This design was run with a modified .lib file in place of the original IHP SG13G2 PDK's. Gate delays, capacitances and power were changed (see the excerpt below), so these are not the results of the original IHP SG13G2. The PDK's .lef, .gds and wire RC files are unchanged.

**src/rtl/block_interleaver.sv**
```systemverilog
// -----------------------------------------------------------------------------
// block_interleaver
//   802.11a DATA-field block interleaver for the transmit chain. Coded bits
//   arrive serially, are scattered into one of two symbol banks at their
//   interleaved position, and are read back sequentially toward the mapper.
//   The two banks run ping-pong, so writing symbol n+1 overlaps reading
//   symbol n.
//
// Ports
//   Clock       system clock
//   Reset       asynchronous, active-high reset
//   Input       coded bit
//   InValid     Input carries a valid coded bit this cycle
//   Mode        00 BPSK (48), 01 QPSK (96), 10 16-QAM (192), 11 64-QAM (288)
//   Output      interleaved bit (INITIAL_OUT while OutValid is low)
//   OutValid    Output valid this cycle
//   SymbolStart high with output index 0 of each symbol
//   Busy        a bank is full or a symbol is partially written
// -----------------------------------------------------------------------------
module block_interleaver #(
   parameter int   MAX_NCBPS   = 288,
   parameter logic INITIAL_OUT = 1'b0
) (
   input  logic       Clock,
   input  logic       Reset,
   input  logic       Input,
   input  logic       InValid,
   input  logic [1:0] Mode,
   output logic       Output,
   output logic       OutValid,
   output logic       SymbolStart,
   output logic       Busy
);

   typedef enum logic {S_IDLE, S_STREAM} state_t;

   // Coded bits per OFDM symbol for a given modulation.
   function automatic logic [8:0] ncbps(input logic [1:0] m);
      case (m)
         2'b00:   return 9'd48;
         2'b01:   return 9'd96;
         2'b10:   return 9'd192;
         default: return 9'd288;
      endcase
   endfunction

   // Quotient and remainder of v/3 for v <= 17 by compare-and-subtract.
   function automatic logic [4:0] div_mod3(input logic [4:0] v);
      logic [4:0] t;
      logic [2:0] q;
      t = v;
      q = 3'd0;
      if (t >= 5'd9) begin t = t - 5'd9; q = 3'd3;      end
      if (t >= 5'd6) begin t = t - 5'd6; q = q + 3'd2; end
      if (t >= 5'd3) begin t = t - 5'd3; q = q + 3'd1; end
      return {q, t[1:0]};
   endfunction

   // Storage and shared bank state.
   logic       r_mem [2][MAX_NCBPS];
   logic [1:0] r_mode [2];
   logic [1:0] r_full;

   // Write side.
   logic [8:0] r_k;
   logic [3:0] r_r;
   logic [4:0] r_c;
   logic       r_wb;

   // Read side.
   state_t     r_state;
   logic       r_rb;
   logic [8:0] r_addr;

   logic [1:0] w_mode;
   logic       w_stall;
   logic       w_wr_en;
   logic       w_last;
   logic       w_wr_last;
   logic       w_rd_done;
   logic [8:0] w_r9;
   logic [8:0] w_c9;
   logic [8:0] w_i;
   logic [8:0] w_j;
   logic [4:0] w_cdm;
   logic [4:0] w_rdm;
   logic [2:0] w_d;

   // Mode is taken live on the k=0 write and from the bank's stored copy after.
   assign w_mode    = (r_k == 9'd0) ? Mode : r_mode[r_wb];
   // Starting a symbol on a bank that is still unread would overwrite it.
   assign w_stall   = (r_k == 9'd0) && r_full[r_wb];
   assign w_wr_en   = InValid && !w_stall;
   assign w_last    = (r_k == ncbps(w_mode) - 9'd1);
   assign w_wr_last = w_wr_en && w_last;
   assign w_rd_done = (r_state == S_STREAM) &&
                      (r_addr == ncbps(r_mode[r_rb]) - 9'd1);

   assign w_r9  = {5'd0, r_r};
   assign w_c9  = {4'd0, r_c};
   assign w_cdm = div_mod3(r_c);
   assign w_rdm = div_mod3({1'b0, r_r});

   // Write address j. Since i = (N_CBPS/16)*r + c, the second permutation
   // reduces to functions of r and c alone: for s=2 the low bit flips by r[0],
   // and for s=3 (N_CBPS/16 = 18) floor(i/3) = 6r + floor(c/3) and
   // (i - r) mod 3 = (c - r) mod 3.
   // NOTE: every always_comb output gets a default first, so no path can
   // leave it unassigned and infer a latch.
   always_comb begin
      w_i = 9'd0;
      w_j = 9'd0;
      w_d = 3'd0;
      case (w_mode)
         2'b00: w_j = w_r9 * 9'd3 + w_c9;
         2'b01: w_j = w_r9 * 9'd6 + w_c9;
         2'b10: begin
            w_i = w_r9 * 9'd12 + w_c9;
            w_j = {w_i[8:1], w_i[0] ^ r_r[0]};
         end
         default: begin
            w_d = {1'b0, w_cdm[1:0]} + 3'd3 - {1'b0, w_rdm[1:0]};
            if (w_d >= 3'd3) w_d = w_d - 3'd3;
            w_j = w_r9 * 9'd18 + {6'd0, w_cdm[4:2]} * 9'd3 + {7'd0, w_d[1:0]};
         end
      endcase
   end

   // NOTE: bank contents carry no reset; validity is tracked by r_full, so
   // the array stays plain storage.
   always_ff @(posedge Clock) begin
      if (w_wr_en) r_mem[r_wb][w_j] <= Input;
   end

   // Write counters: k advances only on accepted bits, wraps at N_CBPS-1.
   // NOTE: state registers use non-blocking assignments so every block sees
   // the pre-edge values regardless of evaluation order.
   always_ff @(posedge Clock or posedge Reset) begin
      if (Reset) begin
         r_k       <= 9'd0;
         r_r       <= 4'd0;
         r_c       <= 5'd0;
         r_wb      <= 1'b0;
         r_mode[0] <= 2'b00;
         r_mode[1] <= 2'b00;
      end else if (w_wr_en) begin
         if (r_k == 9'd0) r_mode[r_wb] <= Mode;
         if (w_last) begin
            r_k  <= 9'd0;
            r_r  <= 4'd0;
            r_c  <= 5'd0;
            r_wb <= ~r_wb;
         end else begin
            r_k <= r_k + 9'd1;
            r_r <= r_r + 4'd1;
            if (r_r == 4'd15) r_c <= r_c + 5'd1;
         end
      end
   end

   // Full flags: the writer's set takes priority over the reader's clear.
   always_ff @(posedge Clock or posedge Reset) begin
      if (Reset) begin
         r_full <= 2'b00;
      end else begin
         if (w_wr_last && !r_wb)      r_full[0] <= 1'b1;
         else if (w_rd_done && !r_rb) r_full[0] <= 1'b0;
         if (w_wr_last && r_wb)       r_full[1] <= 1'b1;
         else if (w_rd_done && r_rb)  r_full[1] <= 1'b0;
      end
   end

   // Reader. IDLE already emits index 0 when it finds a full bank, which
   // keeps latency at one cycle and makes back-to-back symbols gapless even
   // when the next bank fills on the same edge the current one drains.
   always_ff @(posedge Clock or posedge Reset) begin
      if (Reset) begin
         r_state     <= S_IDLE;
         r_rb        <= 1'b0;
         r_addr      <= 9'd0;
         Output      <= INITIAL_OUT;
         OutValid    <= 1'b0;
         SymbolStart <= 1'b0;
      end else begin
         case (r_state)
            S_IDLE: begin
               if (r_full[r_rb]) begin
                  Output      <= r_mem[r_rb][0];
                  OutValid    <= 1'b1;
                  SymbolStart <= 1'b1;
                  r_addr      <= 9'd1;
                  r_state     <= S_STREAM;
               end else begin
                  Output      <= INITIAL_OUT;
                  OutValid    <= 1'b0;
                  SymbolStart <= 1'b0;
               end
            end
            default: begin
               Output      <= r_mem[r_rb][r_addr];
               OutValid    <= 1'b1;
               SymbolStart <= (r_addr == 9'd0);
               if (w_rd_done) begin
                  r_rb   <= ~r_rb;
                  r_addr <= 9'd0;
                  if (!r_full[~r_rb]) r_state <= S_IDLE;
               end else begin
                  r_addr <= r_addr + 9'd1;
               end
            end
         endcase
      end
   end

   assign Busy = r_full[0] | r_full[1] | (r_k != 9'd0);

   // Dropping a bit here means an illegal Mode sequence reached the writer.
   a_no_stall_drop: assert property (@(posedge Clock) disable iff (Reset)
      !(InValid && w_stall));

endmodule

```
**config.mk**
```make
export PLATFORM = ihp-sg13g2
export DESIGN_NAME = block_interleaver
export DESIGN_NICKNAME = d
export VERILOG_FILES = /design/src/rtl/block_interleaver.sv
export SDC_FILE = /design/constraint.sdc
export NUM_CORES = 1
export LEC_CHECK = 0
export ABC_AREA = 1
export ABC_CLOCK_PERIOD_IN_PS = 3700
export BUFFER_PORTS_ARGS = -buffer_cell sg13g2_buf_1
export CORE_MARGIN = 25
export CORE_UTILIZATION = 50
export CTS_CLUSTER_SIZE = 7
export DETAILED_ROUTE_END_ITERATION = 8
export GPL_TIMING_DRIVEN = 0
export HOLD_SLACK_MARGIN = 0.05
export LIB_FILES = /design/modified/sg13g2_stdcell_typ_1p20V_25C.lib
export PLACE_DENSITY = 0.69
export SLEW_MARGIN = 5
export SYNTH_ARGS = -nofsm -noshare
export SYNTH_HDL_FRONTEND = slang
export SYNTH_SLANG_ARGS = --single-unit
```
**constraint.sdc**
```tcl
create_clock -name Clock -period 3.7 [get_ports Clock]
set_clock_uncertainty 0.15 [all_clocks]
set_input_delay 0 -clock Clock [delete_from_list [all_inputs] [get_ports Clock]]
set_output_delay 0 -clock Clock [all_outputs]
set_load 0.05 [all_outputs]
```
**ihp-sg13g2_excerpts/config.mk**
```make
# Excerpt of ihp-sg13g2/config.mk
# The design's config.mk overrides what is set with ?=.
export DONT_USE_CELLS += \
sg13g2_lgcp_1 \
sg13g2_sighold \
sg13g2_slgcp_1 \
sg13g2_dfrbp_2
export MIN_ROUTING_LAYER    ?= Metal2
export MAX_ROUTING_LAYER    ?= Metal5
```
**ihp-sg13g2_excerpts/tech.lef**
```lef
# Excerpt of ihp-sg13g2/lef/sg13g2_tech.lef
LAYER Metal2
  TYPE ROUTING ;
  DIRECTION VERTICAL ;
  PITCH 0.48 ;
  WIDTH 0.20 ;
END Metal2
LAYER Metal3
  TYPE ROUTING ;
  DIRECTION HORIZONTAL ;
  PITCH 0.42 ;
  WIDTH 0.20 ;
END Metal3
LAYER Metal4
  TYPE ROUTING ;
  DIRECTION VERTICAL ;
  PITCH 0.48 ;
  WIDTH 0.20 ;
END Metal4
LAYER Metal5
  TYPE ROUTING ;
  DIRECTION HORIZONTAL ;
  PITCH 0.42 ;
  WIDTH 0.20 ;
END Metal5
# Excerpt of ihp-sg13g2/lef/sg13g2_stdcell.lef
SITE CoreSite
  CLASS CORE ;
  SIZE 0.48 BY 3.78 ;
END CoreSite
```
**ihp-sg13g2_excerpts/setRC.tcl**
```tcl
# Excerpt of ihp-sg13g2/setRC.tcl
# Resistance in kohm and capacitance in pF, per um of wire. Final timing uses extracted values instead.
set_layer_rc -layer Metal2 -resistance 2.53519E-03 -capacitance 1.69121E-04
set_layer_rc -layer Metal3 -resistance 1.54329E-03 -capacitance 1.82832E-04
set_layer_rc -layer Metal4 -resistance 6.31424E-04 -capacitance 1.66454E-04
set_layer_rc -layer Metal5 -resistance 6.84051E-04 -capacitance 8.57431E-05
set_wire_rc -signal -resistance 2.07259E-03 -capacitance 1.73072E-04
set_wire_rc -clock -resistance 2.48603E-03 -capacitance 1.44812E-04
```
**ihp-sg13g2_excerpts/modified/cells.lib**
```liberty
/* Modified .lib (not the original IHP SG13G2 values) */
/* An excerpt, not the whole library; the values are the modified ones that the flow read. Cells:
   for some kinds of gate, the type with the most instances after synthesis of run 1. Some cells of
   the worst setup path after layout of run 1 are included. Some of that path's arcs have their
   delay table, with only the index points near the path's slews and loads. Where several tables fit
   an arc's edges, the slowest sets its delay; tables that set no delay on this path are left out.
   Further tables are examples, with their first few index points only. Other cells, attributes and
   tables are omitted. */
/* /design/modified/sg13g2_stdcell_typ_1p20V_25C.lib (modified) */
library (sg13g2_stdcell_typ_1p20V_25C) {
  delay_model : table_lookup;
  capacitive_load_unit (1,pf);
  leakage_power_unit : "1pW";
  time_unit : "1ns";
  voltage_unit : "1V";
  nom_voltage : 1.2;
  power_lut_template (POWER_7x7ds1) {
    variable_1 : input_transition_time;
    variable_2 : total_output_net_capacitance;
  }
  lu_table_template (TIMING_DELAY_7x7ds1) {
    variable_1 : input_net_transition;
    variable_2 : total_output_net_capacitance;
  }
  power_lut_template (passive_POWER_7x1ds1) {
    variable_1 : input_transition_time;
  }
  cell (sg13g2_a21oi_1) {
    area : 9.072;
    cell_leakage_power : 98.4502;
    pin (Y) {
      direction : "output";
      function : "!((A1*A2)+B1)";
      max_capacitance : 0.3;
    }
    pin (A1) {
      direction : "input";
      capacitance : 0.00256183;
    }
    pin (A2) {
      direction : "input";
      capacitance : 0.00259207;
    }
    pin (B1) {
      direction : "input";
      capacitance : 0.00244655;
    }
  }
  cell (sg13g2_a21oi_2) {
    area : 14.5152;
    pin (Y) {
      direction : "output";
      function : "!((A1*A2)+B1)";
      max_capacitance : 0.6;
      timing () {
        related_pin : "A1";
        timing_sense : negative_unate;
        timing_type : combinational;
        cell_fall (TIMING_DELAY_7x7ds1) {
          index_1 ("0.0186, 0.0966");
          index_2 ("0.001, 0.0468");
          values ( \
            "0.0498104, 0.184408", \
            "0.087939, 0.242411" \
          );
        }
      }
    }
    pin (A1) {
      direction : "input";
      capacitance : 0.00494108;
    }
    pin (A2) {
      direction : "input";
      capacitance : 0.00516824;
    }
    pin (B1) {
      direction : "input";
      capacitance : 0.00479409;
    }
  }
  cell (sg13g2_and2_1) {
    area : 9.072;
    cell_leakage_power : 115.592;
    pin (X) {
      direction : "output";
      function : "(A*B)";
      max_capacitance : 0.3;
      timing () {
        related_pin : "A";
        timing_sense : positive_unate;
        timing_type : combinational;
        cell_rise (TIMING_DELAY_7x7ds1) {
          index_1 ("0.0186, 0.0966");
          index_2 ("0.001, 0.0234, 0.039");
          values ( \
            "0.113369, 0.23099, 0.305722", \
            "0.168413, 0.287699, 0.362301" \
          );
        }
      }
    }
    pin (A) {
      direction : "input";
      capacitance : 0.00193235;
    }
    pin (B) {
      direction : "input";
      capacitance : 0.00192745;
    }
  }
  cell (sg13g2_buf_1) {
    area : 7.2576;
    cell_leakage_power : 101.492;
    pin (X) {
      direction : "output";
      function : "A";
      max_capacitance : 0.3;
    }
    pin (A) {
      direction : "input";
      capacitance : 0.00205968;
    }
  }
  cell (sg13g2_buf_8) {
    area : 23.5872;
    pin (X) {
      direction : "output";
      function : "A";
      max_capacitance : 2.4;
      timing () {
        related_pin : "A";
        timing_sense : positive_unate;
        timing_type : combinational;
        cell_fall (TIMING_DELAY_7x7ds1) {
          index_1 ("0.0186, 0.0966");
          index_2 ("0.001, 0.1872");
          values ( \
            "0.0636712, 0.12987", \
            "0.1012, 0.168621" \
          );
        }
      }
    }
    pin (A) {
      direction : "input";
      capacitance : 0.00779486;
    }
  }
  cell (sg13g2_dfrbpq_1) {
    area : 48.9888;
    cell_leakage_power : 347.151;
    pin (Q) {
      direction : "output";
      function : "IQ";
      max_capacitance : 0.3;
      timing () {
        related_pin : "CLK";
        timing_sense : non_unate;
        timing_type : rising_edge;
        cell_fall (TIMING_DELAY_7x7ds1) {
          index_1 ("0.0186, 0.0966, 0.174");
          index_2 ("0.001, 0.0234");
          values ( \
            "0.183599, 0.24885", \
            "0.228354, 0.293755", \
            "0.258441, 0.323807" \
          );
        }
      }
    }
    pin (CLK) {
      direction : "input";
      capacitance : 0.00249271;
      internal_power () {
        rise_power (passive_POWER_7x1ds1) {
          index_1 ("0.0186, 0.0966, 0.174");
          values ( \
            "0.00938978, 0.00906142, 0.00908386" \
          );
        }
      }
    }
    pin (D) {
      direction : "input";
      capacitance : 0.00127766;
    }
    pin (RESET_B) {
      direction : "input";
      capacitance : 0.00457799;
    }
    ff (IQ,IQN) {
      clear : "RESET_B'";
      clocked_on : "CLK";
      next_state : "D";
    }
  }
  cell (sg13g2_inv_1) {
    area : 5.4432;
    cell_leakage_power : 59.223;
    pin (Y) {
      direction : "output";
      function : "!(A)";
      max_capacitance : 0.3;
    }
    pin (A) {
      direction : "input";
      capacitance : 0.00192119;
    }
  }
  cell (sg13g2_inv_8) {
    area : 18.144;
    pin (Y) {
      direction : "output";
      function : "!(A)";
      max_capacitance : 2.4;
      timing () {
        related_pin : "A";
        timing_sense : negative_unate;
        timing_type : combinational;
        cell_fall (TIMING_DELAY_7x7ds1) {
          index_1 ("0.0186, 0.0966");
          index_2 ("0.001, 0.1872, 0.312");
          values ( \
            "0.0231088, 0.104856, 0.155362", \
            "0.045073, 0.170935, 0.226083" \
          );
        }
      }
    }
    pin (A) {
      direction : "input";
      capacitance : 0.015042;
    }
  }
  cell (sg13g2_mux2_1) {
    area : 18.144;
    cell_leakage_power : 268.51;
    pin (X) {
      direction : "output";
      function : "(!S*A0)+(S*A1)";
      max_capacitance : 0.3;
      timing () {
        related_pin : "A0";
        timing_sense : positive_unate;
        timing_type : combinational;
        cell_rise (TIMING_DELAY_7x7ds1) {
          index_1 ("0.0186, 0.0966, 0.174");
          index_2 ("0.001, 0.0234");
          values ( \
            "0.0692086, 0.131073", \
            "0.100319, 0.162475", \
            "0.121489, 0.184428" \
          );
        }
      }
    }
    pin (A0) {
      direction : "input";
      capacitance : 0.00239127;
    }
    pin (A1) {
      direction : "input";
      capacitance : 0.00248076;
    }
    pin (S) {
      direction : "input";
      capacitance : 0.00434327;
    }
  }
  cell (sg13g2_nand2_1) {
    area : 7.2576;
    pin (Y) {
      direction : "output";
      function : "!(A*B)";
      max_capacitance : 0.3;
      timing () {
        related_pin : "A";
        timing_sense : negative_unate;
        timing_type : combinational;
        cell_fall (TIMING_DELAY_7x7ds1) {
          index_1 ("0.0966, 0.174");
          index_2 ("0.001, 0.0234");
          values ( \
            "0.0688106, 0.215279", \
            "0.0855045, 0.261557" \
          );
        }
      }
    }
    pin (A) {
      direction : "input";
      capacitance : 0.00236646;
    }
    pin (B) {
      direction : "input";
      capacitance : 0.00244206;
    }
  }
  cell (sg13g2_nand2_2) {
    area : 10.8864;
    cell_leakage_power : 110.811;
    pin (Y) {
      direction : "output";
      function : "!(A*B)";
      max_capacitance : 0.6;
    }
    pin (A) {
      direction : "input";
      capacitance : 0.00458513;
    }
    pin (B) {
      direction : "input";
      capacitance : 0.00468477;
    }
  }
  cell (sg13g2_nor2_1) {
    area : 7.2576;
    cell_leakage_power : 101.167;
    pin (Y) {
      direction : "output";
      function : "!(A+B)";
      max_capacitance : 0.3;
      internal_power () {
        related_pin : "B";
        rise_power (POWER_7x7ds1) {
          index_1 ("0.0186, 0.0966");
          index_2 ("0.001, 0.0234");
          values ( \
            "0.00212556, 0.00252312", \
            "0.00204618, 0.0022821" \
          );
        }
      }
    }
    pin (A) {
      direction : "input";
      capacitance : 0.00197644;
    }
    pin (B) {
      direction : "input";
      capacitance : 0.00189739;
    }
  }
  cell (sg13g2_nor2_2) {
    area : 10.8864;
    pin (Y) {
      direction : "output";
      function : "!(A+B)";
      max_capacitance : 0.3;
      timing () {
        related_pin : "A";
        timing_sense : negative_unate;
        timing_type : combinational;
        cell_rise (TIMING_DELAY_7x7ds1) {
          index_1 ("0.0186, 0.0966, 0.174");
          index_2 ("0.001, 0.0234, 0.039");
          values ( \
            "0.0429401, 0.115761, 0.1652", \
            "0.0683736, 0.149219, 0.199526", \
            "0.0813035, 0.175196, 0.228437" \
          );
        }
      }
    }
    pin (A) {
      direction : "input";
      capacitance : 0.00377216;
    }
    pin (B) {
      direction : "input";
      capacitance : 0.00364281;
    }
  }
  cell (sg13g2_o21ai_1) {
    area : 9.072;
    cell_leakage_power : 108.91;
    pin (Y) {
      direction : "output";
      function : "!((A1+A2)*B1)";
      max_capacitance : 0.3;
      timing () {
        related_pin : "B1";
        timing_sense : negative_unate;
        timing_type : combinational;
        when : "(!A1 * A2)";
        cell_rise (TIMING_DELAY_7x7ds1) {
          index_1 ("0.0186, 0.0966");
          index_2 ("0.001, 0.0234");
          values ( \
            "0.0309293, 0.122558", \
            "0.0589906, 0.173762" \
          );
        }
      }
      internal_power () {
        related_pin : "B1";
        rise_power (POWER_7x7ds1) {
          index_1 ("0.0186, 0.0966, 0.174");
          index_2 ("0.001, 0.0234, 0.039");
          values ( \
            "0.00165709, 0.00215961, 0.00215215", \
            "0.00150703, 0.00192866, 0.00196679", \
            "0.00165211, 0.00178712, 0.00192054" \
          );
        }
      }
    }
    pin (A1) {
      direction : "input";
      capacitance : 0.00229265;
    }
    pin (A2) {
      direction : "input";
      capacitance : 0.00227161;
    }
    pin (B1) {
      direction : "input";
      capacitance : 0.00218255;
    }
  }
  cell (sg13g2_or2_1) {
    area : 9.072;
    cell_leakage_power : 75.8307;
    pin (X) {
      direction : "output";
      function : "(A+B)";
      max_capacitance : 0.3;
      timing () {
        related_pin : "A";
        timing_sense : positive_unate;
        timing_type : combinational;
        cell_rise (TIMING_DELAY_7x7ds1) {
          index_1 ("0.0186, 0.0966");
          index_2 ("0.001, 0.0234, 0.039");
          values ( \
            "0.0512937, 0.11133, 0.150854", \
            "0.0851127, 0.145625, 0.185198" \
          );
        }
      }
    }
    pin (A) {
      direction : "input";
      capacitance : 0.00224656;
    }
    pin (B) {
      direction : "input";
      capacitance : 0.00209038;
    }
  }
  cell (sg13g2_tiehi) {
    area : 7.2576;
    cell_leakage_power : 54.0015;
    pin (L_HI) {
      direction : "output";
      function : "1";
    }
  }
  cell (sg13g2_xnor2_1) {
    area : 14.5152;
    cell_leakage_power : 163.604;
    pin (Y) {
      direction : "output";
      function : "!(A^B)";
      max_capacitance : 0.3;
      timing () {
        related_pin : "A";
        timing_sense : non_unate;
        timing_type : combinational;
        cell_rise (TIMING_DELAY_7x7ds1) {
          index_1 ("0.0186, 0.0966");
          index_2 ("0.001, 0.0234");
          values ( \
            "0.0821381, 0.281487", \
            "0.123726, 0.33006" \
          );
        }
      }
    }
    pin (A) {
      direction : "input";
      capacitance : 0.00449743;
    }
    pin (B) {
      direction : "input";
      capacitance : 0.00407065;
    }
  }
}
```
The following results are with the modified .lib, not the original.
Yosys cells after proc, flatten, opt, wreduce, memory -nomap -nowiden
Memories as Yosys holds them, arrays and structs flattened.
Index checks and enable logic that the tools add are counted.
- add/subtract/negate cells: 22
- multipliers: 5
- order comparisons: 16
- equal/unequal tests: 7
- multiplexer cells: 56
- bitwise operators: 9
- reduce and logical (&&, ||, !) cells: 27
- operators by type and width (operator ; number):
    $mux W288 ; 1
    $pmux W9 S3 ; 3
    $mux W9 ; 4
    $mux W5 ; 6
    $mux W2 ; 13
    $mux W1 ; 22
    $ge A10 B10 Y1 const B ; 2
    $not A9 Y10 ; 2
    $add A9 B1 Y9 const B ; 2
    $eq A9 B9 Y1 ; 2
    $logic_not A9 Y1 ; 2
    $mul A4 B2 Y6 const B ; 3
    $sub A9 B1 Y9 const B ; 2
    $ge A5 B2 Y1 const B ; 2
    $ge A5 B3 Y1 const B ; 2
    $logic_and A1 B1 Y1 ; 10
    $lt A10 B1 Y1 const B ; 1
    $sub A5 B3 Y5 const B ; 2
    $add A8 B5 Y9 ; 1
    $add A9 B2 Y9 ; 1
    $add A9 B5 Y9 ; 1
    $bmux W1 S9 ; 1
    $demux W1 S9 ; 1
    $reduce_bool A9 Y1 ; 1
    35 further kinds ; 55
- register bits after elaboration: 39
- bits in writable memories: 576
- input port bits: 6
- output and inout port bits: 4
- word-level logic and storage cells: 157
- memories: 1
- memory list (memory ; words ; bits a word ; rd ports ; clocked after memory_dff ; write ports ; line ; RTL):
    r_mem ; 2 ; 288 ; 1 ; 0 ; 1 ; 60 ; logic r_mem [2][MAX_NCBPS];

Logic depth before layout (Yosys ltp)
Gate-level depths: netlist of run 1.
- depth after elaboration: 19
- gate-level depth with buffers: 45
- depth with buffers taken out: 38

Worst setup path after synthesis of run 1
Ideal clock, no wire load.
- path kind: register to register
- from: register r_c[0]
- to: memory r_mem[0][128] in the netlist's numbering
- setup time: 0.154 ns
- arrival time: 3.169 ns
- data required time: 3.396 ns
- setup slack: 0.227 ns
- stages on the path, launching flop included: 42
- path buffers: 9
- period minus slack after synthesis: 3.473 ns
- path through: dfrbpq_1 buf_8 nor3_2 nor2b_2 nor2b_2 buf_8 nor2b_2 nor2_2 nor2_2 nor3_2 nor2b_2 nor2_2 nor2b_2 nor2b_2 buf_8 xor2_1 inv_4 nand2_2 [6 not listed] nor2b_2 nor2b_2 buf_8 nor2_1 nor2b_1 nor3_1 nor2b_1 buf_4 nand2b_2 buf_4 nor3_2 buf_8 inv_4 buf_8 buf_16 nor3_2 nand2_2 o21ai_1
- cells in the longest elaborated chain, start to end: 19
- elaborated cells on any way between the ends: 35
- classes of those cells: add/sub (13); mul (1); order compare (6); mux (12); bitwise (2); reduce/logical (1)
- RTL lines (what ; line ; RTL):
    from (decl) ; 67 ; logic [4:0] r_c;
    from (signal assigned) ; 156 ; if (r_r == 4'd15) r_c <= r_c + 5'd1;
    branches (longest 12 deep; another with $add A9 B5 Y9) ; - ;
    $pmux W9 S3 * ; 114 ; case (w_mode)
    $not A9 Y10 (implied by the code) * ; 132 ; if (w_wr_en) r_mem[r_wb][w_j] <= Input;
    $ge A10 B10 Y1 (implied by the code) or $lt A10 B1 Y1 (tied branches) ; 132 ;
    $logic_and A1 B1 Y1 (implied by the code) ; 132 ;
    $mux W1 (implied by the code) ; 132 ;
    $demux W1 S9 * ; 132 ;
    $mux W288 (implied by the code) * ; 132 ;
    to (decl) ; 60 ;
Every way passes the cells marked *. The select of a mux whose other input is x is not followed.

Worst setup path after layout of run 1
- from: register r_c[0]
- to: memory r_mem[1][106] in the netlist's numbering
Same word-level chain as after synthesis.

Use of the excerpt's cells after synthesis of run 1
- instances and area (cell ; number ; area of all instances (um2)):
    dfrbpq_1 ; 615 ; 30128.1
    o21ai_1 ; 534 ; 4844.4
    nor2_1 ; 534 ; 3875.6
    inv_1 ; 501 ; 2727.0
    a21oi_1 ; 338 ; 3066.3
    buf_1 ; 332 ; 2409.5
    nand2_2 ; 243 ; 2645.4
    nand2_1 ; 239 ; 1734.6
    buf_8 ; 64 ; 1509.6
    nor2_2 ; 26 ; 283.0
    xnor2_1 ; 22 ; 319.3
    mux2_1 ; 10 ; 181.4
    or2_1 ; 9 ; 81.6
    and2_1 ; 3 ; 27.2
    inv_8 ; 2 ; 36.3
    a21oi_2 ; 2 ; 29.0
    tiehi ; 1 ; 7.3
    other types (21) ; 1703 ; 22283.6
    all cells ; 5178 ; 76189.4

Worst setup path after layout of run 1, arc by arc
Extracted parasitics: loads include the wires, and delays are computed at the effective capacitance, not at the whole load.
- path kind: register to register
- clock arrival at the launching flip-flop: 0.3466 ns
- arc by arc (cell ; arc ; edge in and out ; input wire delay (ns) ; slew at the input (ns) ; output load (pF) ; cell delay (ns) ; output arrival (ns)):
    dfrbpq_1 ; CLK to Q ; rise to fall ; 0.0000 ; 0.0228 ; 0.0087 ; 0.2083 ; 0.5549
    buf_8 ; A to X ; fall to fall ; 0.0001 ; 0.0421 ; 0.0151 ; 0.0800 ; 0.6350
    nor3_2 ; A to Y ; fall to rise ; 0.0001 ; 0.0222 ; 0.0149 ; 0.1451 ; 0.7802
    buf_1 ; A to X ; rise to rise ; 0.0003 ; 0.1352 ; 0.0059 ; 0.1091 ; 0.8895
    nand2b_1 ; A_N to Y ; rise to rise ; 0.0001 ; 0.0377 ; 0.0084 ; 0.1065 ; 0.9962
    a21oi_2 ; A1 to Y ; rise to fall ; 0.0001 ; 0.0720 ; 0.0088 ; 0.1012 ; 1.0974
    buf_2 ; A to X ; fall to fall ; 0.0001 ; 0.0936 ; 0.0075 ; 0.1058 ; 1.2033
    nor3_2 ; B to Y ; fall to rise ; 0.0001 ; 0.0272 ; 0.0087 ; 0.1109 ; 1.3144
    nor2b_2 ; A to Y ; rise to fall ; 0.0001 ; 0.1007 ; 0.0064 ; 0.0543 ; 1.3687
    nor2_2 ; A to Y ; fall to rise ; 0.0000 ; 0.0350 ; 0.0069 ; 0.0679 ; 1.4367
    nor2b_2 ; A to Y ; rise to fall ; 0.0000 ; 0.0569 ; 0.0078 ; 0.0434 ; 1.4801
    nor2b_2 ; A to Y ; fall to rise ; 0.0001 ; 0.0333 ; 0.0172 ; 0.0910 ; 1.5712
    [16 not listed] ; - ; - ; - ; - ; - ; - ; -
    buf_2 ; A to X ; fall to fall ; 0.0008 ; 0.1536 ; 0.0090 ; 0.1274 ; 3.3616
    buf_2 ; A to X ; fall to fall ; 0.0001 ; 0.0318 ; 0.0069 ; 0.0759 ; 3.4376
    nor2_2 ; B to Y ; fall to rise ; 0.0001 ; 0.0244 ; 0.0099 ; 0.0653 ; 3.5030
    buf_8 ; A to X ; rise to rise ; 0.0001 ; 0.0622 ; 0.0278 ; 0.0883 ; 3.5914
    inv_8 ; A to Y ; rise to fall ; 0.0004 ; 0.0288 ; 0.0232 ; 0.0362 ; 3.6280
    buf_16 ; A to X ; fall to fall ; 0.0004 ; 0.0238 ; 0.0305 ; 0.0714 ; 3.6999
    buf_16 ; A to X ; fall to fall ; 0.0008 ; 0.0219 ; 0.0836 ; 0.0788 ; 3.7795
    buf_16 ; A to X ; fall to fall ; 0.0042 ; 0.0317 ; 0.0264 ; 0.0746 ; 3.8583
    buf_16 ; A to X ; fall to fall ; 0.0005 ; 0.0215 ; 0.1122 ; 0.0819 ; 3.9407
    nor3_2 ; B to Y ; fall to rise ; 0.0024 ; 0.0369 ; 0.0144 ; 0.1424 ; 4.0855
    nand2_1 ; A to Y ; rise to fall ; 0.0002 ; 0.1434 ; 0.0066 ; 0.1203 ; 4.2060
    o21ai_1 ; B1 to Y ; fall to rise ; 0.0001 ; 0.0895 ; 0.0055 ; 0.0791 ; 4.2852
- arrival time: 4.2852 ns
- data required time: 3.7320 ns
- setup slack: -0.5532 ns

The following results are with the modified .lib, not the original.
==> qor.yml, run 1 <==
wl_um: 303000
cp-end-kind: "flop"
drc: 0
syn_to_final_growth_pct: 33.5
ant_nets: 0
holdPathEnd: "r_mem[0][27]$_DFFE_PP_"
dp_cells: 6189
ys_ff_latch: 615
avgSynthCellArea_um2: 14.7
cpMostUsedCell: "nor3_2"
grt_pass1_wl_um: 396000
core_um2: 150000
cp-startpoint: "r_c[0]$_DFFE_PP0P_"
period_minus_slack_ns: 4.25
slew_viol_final: 0
cp.required_ns: 3.73
core.rowCount: 102
path_buf_inv: 15
tightest_slew_ns: 0.658
min_path_cells: 2
reg2regPathDepth: 39
worstSetupPathType: "reg2reg"
antenna_found_initial: 0
grt_max_degree: 17
cts_tree: "done"
drt_pass1_iterations: 5
final_util_pct: 67.7
grt_usage_pct: 18.9
wl_metal3_um: 129000
cpPeakStageDelay_ns: 0.21
rsz0062_at_grt: "true"
max_slew_margin_pct: 73.7
place_congestion: 0.542
clk_path_buf_depth: 3
total_power_w: 0.0421
numPortBuffers: 8
wire_per_inst_um: 45.9
numClockSinks: 615
metal2_length_um: 114000
fin_cells: 6594
status: "finished with violations"
fin_crit_sh_pct: 115
multi_input_area_um2: 39000
start_util_pct: 50.7
n_fill_cell: 6879
worst-path-stages: 39
clkSlewWorstSetupHoldPaths_ns: 0.03
clock_latency_ns: 0.35
dp_hpwl_um: 225000
setup_ws_ns: -0.553
grt_pass1_vias: 41300
cp.arrival_ns: 4.29
violations: "max-fanout violations, negative setup slack"
hold_path.class: "reg2reg"
drive_above_1_share_pct: 29.9
cp-start-kind: "flop"
powerDensity_nw_per_um2: 414
die_area_um2: 194000
vias: 46468
p_leak_nw: 3620
reg2reg_to: "r_mem[1][106]$_DFFE_PP_"
wl_metal4_um: 50200
fmax_mhz: 235
yosysWarnings: 1
setup_viol: 576
worst-path-max-fanout: 8
die_y_um: 440
ioPinCount: 10
hold_viol_final: 0
irDropWorstVdd_mv: 14.6
grt-ovfl-total: 0
r2r_start: "r_c[0]$_DFFE_PP0P_"
pre_cts_slack_ns: -1.77
holdWs_ns: 0.197
syn_area_um2: 76200
drv_fanout: 1
regArea_um2: 30100
ys_types: 38
hold_start: "r_mem[0][27]$_DFFE_PP_"
vias_per_cell: 7.05
cts_buffers: 105
yosysSeqAreaShare_pct: 39.5
drt-initial-drc-count: 5729
r2r_slack_ns: -0.55
syn_inst: 5178
cp_slowest_cell: "dfrbpq_1"
tap_cells: 0
htree_levels: 4
die_w_um: 440
max_cap_violations: 0
nNetsFinal: 6592
crit_family: "simple AND/OR/NAND/NOR gates"
cts_root_buffer: "buf_16"
==> cell usage after synthesis <==
cell type,number,area (µm²)
dfrbpq_1,615,30100
nor2_1,534,3880
o21ai_1,534,4840
inv_1,501,2730
nor3_2,402,6560
a21oi_1,338,3070
buf_1,332,2410
nor3_1,312,2830
nor2b_1,286,2590
nand2_2,243,2650
nand2_1,239,1730
nor4_2,183,3980
nand2b_1,107,971
nor4_1,88,958
buf_4,64,929
buf_8,64,1510
buf_2,58,526
a221oi_1,42,610
nand2b_2,33,479
nand3_1,32,290
nor2_2,26,283
a22oi_1,23,250
xnor2_1,22,319
buf_16,14,635
inv_2,14,102
nor2b_2,14,178
mux2_1,10,181
a21o_1,9,114
or2_1,9,81.6
inv_4,6,65.3
nand3b_1,6,76.2
nand4_1,4,43.5
xor2_1,4,58.1
and2_1,3,27.2
a21oi_2,2,29.0
and3_1,2,25.4
inv_8,2,36.3
tiehi,1,7.26
==> registers in the layout (all words and copies together), names as in the netlist <==
signal / cells
r_mem: 576
r_addr: 9
r_k: 9
r_c: 5
r_mode: 4
r_r: 4
r_full: 2
OutValid: 1
Output: 1
SymbolStart: 1
r_rb: 1
r_state: 1
r_wb: 1
==> cells by family after synthesis <==
family / synth area share (%)
AOI/OAI and AO/OA: 11.7
xor gates and xnor gates: 0.495
buffers and inverters: 11.7
DFF: 39.5
muxes: 0.238
other: 0.00953
and+or+nand+nor: 36.3
==> tightest hold or removal path, delay by kind of cell (launching register included) <==
| family | cells | cell delay (ns) |
|---|---|---|
| AND/OR/NAND/NOR | 1 | 0.06 |
| AO/OA/AOI/OAI | 1 | 0.04 |
| flip-flops | 1 | 0.21 |
==> how the worst max path moves through the flow <==
stage          slack [ns]                      end
2_1_floorplan        0.23  r_mem[0][128]$_DFFE_PP_
3_3_place_gp        -0.95         Output$_DFF_PP0_
3_5_place_dp        -1.77         Output$_DFF_PP0_
4_1_cts             -0.41         Output$_DFF_PP0_
5_1_grt             -0.76  r_mem[1][175]$_DFFE_PP_
6_report            -0.55  r_mem[1][106]$_DFFE_PP_
==> layer usage <==
metal,vias to the layer above,global-route usage [%],share of wire [%]
Metal3,4541,31.2,43
Metal4,569,4.46,17
Metal2,21435,40.6,38
Metal1,19923,-,-
Metal5,-,0.698,3.3
==> power by group <==
part / total, W / switching [W] / internal, W
combinational: 0.0273 / 0.0155 / 0.0117
clock: 0.00599 / 0.00222 / 0.00377
sequential: 0.00884 / 0.000290 / 0.00855
total: 0.0421 / 0.0180 / 0.0241
==> metrics by stage <==
stage	area, µm²	TNS, ns
6_report	102000	-212.25
5_1_grt	102000	-355.79
4_1_cts	95600	-137.61
3_5_place_dp	83500	-463.57
3_3_place_gp	80400	-127.66
2_1_floorplan	80400	0
==> cells in the final DEF, fill, tap and decap left out, types with 18 or more instances in the layout <==
master and count:
tiehi 576, buf_1 628, buf_16 289, buf_2 134, nand2_1 209, nor2_2 127
nand3_1 32, nand2_2 273, nor3_2 480, nor3_1 234, a21oi_1 329, nor4_2 253
o21ai_1 534, nor4_1 18, buf_4 128, xnor2_1 22, nor2b_2 26, buf_8 186
dfrbpq_1 613, nor2b_1 274, nand2b_1 106, nor2_1 433, a22oi_1 23, nand2b_2 34
a221oi_1 42, inv_1 492
==> repair_timing <==
item                                   in CTS  in global routing
pin swaps                                 135                249
gates resized for setup                   782                673
setup buffers                             159                168
endpoints found under the hold margin      18                  0
setup endpoints to repair                 592                591
hold buffers                                7                  0
==> area by class of cell <==
cell class	instances	share of cell area (%)
clock buffers	114	5.05
tie cells	576	4.11
plain buffers	514	7.58
repair buffers	744	12.2
multi-input cells	3507	38.4
flip-flops and latches	615	29.6
diodes	1	0.00535
inverters	523	3.10
Note: power is estimated with default switching activity, not from simulation.
==> inputs of run 2 (changes only) <==
==> constraint.sdc (replaced) <==
create_clock -name Clock -period 3.7 [get_ports Clock]
set_clock_uncertainty 0.15 [all_clocks]
set_input_delay 0.185 -clock Clock [delete_from_list [all_inputs] [get_ports Clock]]
set_output_delay 0.185 -clock Clock [all_outputs]
set_load 0.05 [all_outputs]
The following results are with the modified .lib, not the original.
==> qor.yml, run 2 (synthesis gave the netlist of run 1 again) <==
status: "finished with violations"
violations: "max-fanout violations, negative setup slack"
drc: 0
mostFrequentLayoutCells: "628 x buf_1, 613 x dfrbpq_1, 576 x tiehi, 534 x o21ai_1, 492 x inv_1"
power.share.clock_pct: 14.3
dp_hpwl_um: 225000
total_power_w: 0.0420
drt-initial-drc-count: 5941
drive_above_1_share_pct: 30.0
drt_pass1_iterations: 5
worst-path-max-fanout: 8
die_y_um: 440
nNetsFinal: 6587
cp-start-kind: "flop"
grt_pass1_wl_um: 395000
cp_slowest_cell: "dfrbpq_1"
period_minus_slack_ns: 4.25
r2r_slack_ns: -0.55
ioPinCount: 10
grt_pass1_vias: 41288
setup_viol: 576
p_leak_nw: 3620
cts_root_buffer: "buf_16"
tap_cells: 0
grt_usage_pct: 18.9
die_area_um2: 194000
numPortBuffers: 8
vias: 46520
ant_nets: 0
p_int_w: 0.0241
die_w_um: 440
final_cell_area_um2: 102000
core.rowCount: 102
reg2regPathDepth: 39
final_util_pct: 67.6
max_cap_violations: 0
r2r_start: "r_c[0]$_DFFE_PP0P_"
wl_metal4_um: 50700
core_um2: 150000
metal2_length_um: 113000
cpMostUsedCell: "nor3_2"
slew_viol_final: 0
vias_per_cell: 7.06
grt-ovfl-total: 0
clock_latency_ns: 0.35
clk_path_buf_depth: 3
place_congestion: 0.542
cpPeakStageDelay_ns: 0.21
combPwrFrac_pct: 64.7
min_path_cells: 7
cp.required_ns: 3.73
place_area_um2: 83500
hold_start: "InValid"
htree_levels: 4
p_sw_w: 0.0180
hold_viol_final: 0
antenna_cells: 0
syn_to_final_growth_pct: 33.4
antenna_found_initial: 0
cp-startpoint: "r_c[0]$_DFFE_PP0P_"
irDropWorstVdd_mv: 14.5
fin_setup_tns_ns: -213.52
largest_reg_flops: 576
n_fill_cell: 6889
cp-end-kind: "flop"
wl_metal3_um: 129000
worstSetupPathType: "reg2reg"
rsz0062_at_grt: "true"
hold_path.class: "in2reg"
fin_crit_sh_pct: 115
fmax_mhz: 235
top_register: "r_mem"
multi_input_area_um2: 39000
p_seq_share_pct: 21.0
cp.arrival_ns: 4.28
reg.largest.list: "r_mem: 576 flops, r_addr: 9 flops, r_k: 9 flops"
grt_max_degree: 17
cts_tree: "done"
tightest_slew_ns: 0.643
final_common_cell: "buf_1"
drv_fanout: 1
regArea_um2: 30100
numClockSinks: 615
wl_um: 302000
p_sw_share_pct: 42.8
powerDensity_nw_per_um2: 414
start_util_pct: 50.7
max_slew_margin_pct: 74.4
setup_ws_ns: -0.549
wire_per_inst_um: 45.9
cts_buffers: 105
clkSlewWorstSetupHoldPaths_ns: 0.03
run 2: layout make-up:
class                   instances  area share (%)
repair buffers                739            12.1
multi-input cells            3507            38.4
clock buffers                 114            5.05
inverters                     523            3.10
flip-flops and latches        615            29.6
tie cells                     576            4.11
plain buffers                 514            7.58
run 2: worst max-delay path, delay by kind of cell (launching register included):
family / cells / cell delay (ns)
flops: 1 / 0.21
compound gates: 3 / 0.30
simple gates: 20 / 2.02
xor+xnor: 1 / 0.19
buf+inv: 15 / 1.22
run 2: final timing paths:
check                                          endpoint
worst max-delay path            r_mem[1][106]$_DFFE_PP_
worst min register to register   r_mem[0][27]$_DFFE_PP_
min in group asynchronous            r_r[3]$_DFFE_PP0P_
max in group asynchronous         r_addr[1]$_DFFE_PP0P_
worst min-delay path              r_mode[0]$_DFFE_PP0P_
worst max register to register  r_mem[1][106]$_DFFE_PP_
run 2: layer usage:
layer / vias up / part of all wire, % / global-route usage (%)
Metal1: 19929 / - / -
Metal2: 21469 / 37 / 40.5
Metal3: 4509 / 43 / 31.2
Metal4: 613 / 17 / 4.46
Metal5: - / 3.3 / 0.698
run 2: per-stage QoR:
stage	setup WS, ns	cells	hold WS, ns
2_1_floorplan	0.227	5753	0.153
3_3_place_gp	-0.947	5761	0.187
3_5_place_dp	-1.77	6189	0.194
4_1_cts	-0.413	6443	0.0843
5_1_grt	-0.762	6588	0.109
6_report	-0.549	6588	0.157
run 2: power groups by stage:
| stage | combinational [W] | sequential [W] | clock (W) |
|---|---|---|---|
| 3_5_place_dp | 0.0177 | 0.00884 | 0 |
| 6_report | 0.0272 | 0.00884 | 0.00600 |
| 2_1_floorplan | 0.00943 | 0.00876 | 0 |
| 4_1_cts | 0.0229 | 0.00879 | 0.00588 |
| 3_3_place_gp | 0.0157 | 0.00882 | 0 |
| 5_1_grt | 0.0277 | 0.00888 | 0.00614 |
run 2: timing repair:
| action | CTS | global route |
|---|---|---|
| endpoints found under the setup margin | 592 | 591 |
| pin swaps | 135 | 249 |
| hold buffers | 2 | 0 |
| setup buffers | 159 | 168 |
| hold endpoints to repair | 4 | 0 |
| gates resized for setup | 782 | 673 |
==> inputs of run 3 (changes only) <==
==> constraint.sdc (replaced) <==
create_clock -name Clock -period 3.7 [get_ports Clock]
set_clock_uncertainty 0.15 [all_clocks]
set_input_delay 0.74 -clock Clock [delete_from_list [all_inputs] [get_ports Clock]]
set_output_delay 0.74 -clock Clock [all_outputs]
set_load 0.05 [all_outputs]
The following results are with the modified .lib, not the original.
==> qor.yml, run 3 (synthesis gave the netlist of run 1 again) <==
hold_viol_final: 0
cp_slowest_cell: "dfrbpq_1"
vias_per_cell: 7.06
cp-end-kind: "flop"
top_register: "r_mem"
final_common_cell: "buf_1"
grt_max_degree: 17
metal2_length_um: 114000
n_fill_cell: 6893
die_w_um: 440
period_minus_slack_ns: 4.24
ant_nets: 0
status: "finished with violations"
clkSlewWorstSetupHoldPaths_ns: 0.03
min_path_cells: 2
grt_pass1_vias: 41278
drt-initial-drc-count: 5935
antenna_found_initial: 0
regArea_um2: 30100
syn_to_final_growth_pct: 33.4
cts_tree: "done"
vias: 46521
worst-path-max-fanout: 8
tap_cells: 0
die_y_um: 440
wl_um: 302000
htree_levels: 4
numPortBuffers: 8
drive_above_1_share_pct: 30.0
tightest_slew_ns: 0.661
drc: 0
start_util_pct: 50.7
cts_buffers: 105
irDropWorstVdd_mv: 14.7
cp.arrival_ns: 4.27
rsz0062_at_grt: "true"
drt_pass1_iterations: 5
max_cap_violations: 0
p_leak_nw: 3620
core.rowCount: 102
dp_hpwl_um: 225000
hold_path.class: "reg2reg"
powerDensity_nw_per_um2: 414
place_congestion: 0.542
final_util_pct: 67.6
cp-start-kind: "flop"
r2r_slack_ns: -0.54
grt-ovfl-total: 0
slew_viol_final: 0
holdBufCountCts: 0
cpPeakStageDelay_ns: 0.21
drv_fanout: 1
largest_reg_flops: 576
max_slew_margin_pct: 73.6
ioPinCount: 10
mostFrequentLayoutCells: "628 x buf_1, 613 x dfrbpq_1, 576 x tiehi, 534 x o21ai_1, 492 x inv_1"
fin_crit_sh_pct: 115
numClockSinks: 615
r2r_start: "r_c[0]$_DFFE_PP0P_"
holdPathEnd: "r_mem[0][27]$_DFFE_PP_"
place_area_um2: 83500
setup_ws_ns: -0.538
reg.largest.list: "r_mem: 576 flops, r_addr: 9 flops, r_k: 9 flops"
reg2reg_to: "r_mem[1][106]$_DFFE_PP_"
grt_usage_pct: 18.9
core_um2: 150000
fmax_mhz: 236
worstSetupPathType: "reg2reg"
final_cell_area_um2: 102000
wl_metal4_um: 49900
violations: "max-fanout violations, negative setup slack"
cpMostUsedCell: "nor3_2"
wire_per_inst_um: 45.9
cts_root_buffer: "buf_16"
clock_latency_ns: 0.35
setup_viol: 577
hold_start: "r_mem[0][27]$_DFFE_PP_"
holdWs_ns: 0.198
clk_path_buf_depth: 3
reg2regPathDepth: 39
fin_setup_tns_ns: -212.29
cp.required_ns: 3.73
path_buf_inv: 15
crit_family: "simple AND/OR/NAND/NOR gates"
die_area_um2: 194000
nNetsFinal: 6585
multi_input_area_um2: 39000
grt_pass1_wl_um: 395000
antenna_cells: 0
wl_metal3_um: 129000
==> run 3: how the worst max path moves through the flow <==
stage | from | endpoint | cells past startpoint
global route | r_c[0]$_DFFE_PP0P_ | r_mem[1][175]$_DFFE_PP_ | 46
floorplan | r_c[0]$_DFFE_PP0P_ | r_mem[0][128]$_DFFE_PP_ | 41
finish | r_c[0]$_DFFE_PP0P_ | r_mem[1][106]$_DFFE_PP_ | 39
global placement | r_rb$_DFFE_PP0P_ | Output$_DFF_PP0_ | 16
detailed placement | r_addr[1]$_DFFE_PP0P_ | Output$_DFF_PP0_ | 20
CTS | r_addr[1]$_DFFE_PP0P_ | Output$_DFF_PP0_ | 20
==> run 3: report_power, final <==
part | switching [W] | internal (W)
combinational | 0.0155 | 0.0117
sequential | 0.000287 | 0.00855
clock | 0.00222 | 0.00377
total | 0.0180 | 0.0241
==> run 3: worst reg2reg max path: cells and delay by family, from the launching register on <==
kind | cells | stage delay [ns]
AOI/OAI and AO/OA | 3 | 0.30
xor gates and xnor gates | 1 | 0.19
buffers and inverters | 15 | 1.23
DFF | 1 | 0.21
and+or+nand+nor | 20 | 2.00
==> run 3: area by class of cell <==
class | count | area share (%)
clock buffers | 114 | 5.05
tie cells | 576 | 4.11
repair buffers | 737 | 12.1
plain buffers | 514 | 7.59
multi-input cells | 3507 | 38.4
flip-flops and latches | 615 | 29.7
inverters | 523 | 3.10
==> run 3: through the flow <==
| step | instances | setup WS [ns] | total power, W |
|---|---|---|---|
| 2_1_floorplan | 5753 | 0.227 | 0.0182 |
| 5_1_grt | 6586 | -0.762 | 0.0427 |
| 4_1_cts | 6441 | -0.413 | 0.0375 |
| 3_5_place_dp | 6189 | -1.77 | 0.0265 |
| 6_report | 6586 | -0.538 | 0.0421 |
| 3_3_place_gp | 5761 | -0.947 | 0.0246 |
==> run 3: layer usage <==
metal / track usage (%) / share of wire, %
Metal5: 0.698 / 3.1
Metal4: 4.46 / 17
Metal3: 31.2 / 43
Metal2: 40.5 / 38
==> run 3: timing repair <==
item,in CTS,in global routing
pin swaps,135,249
resized for setup,782,673
setup endpoints to repair,592,591
setup buffers,159,168
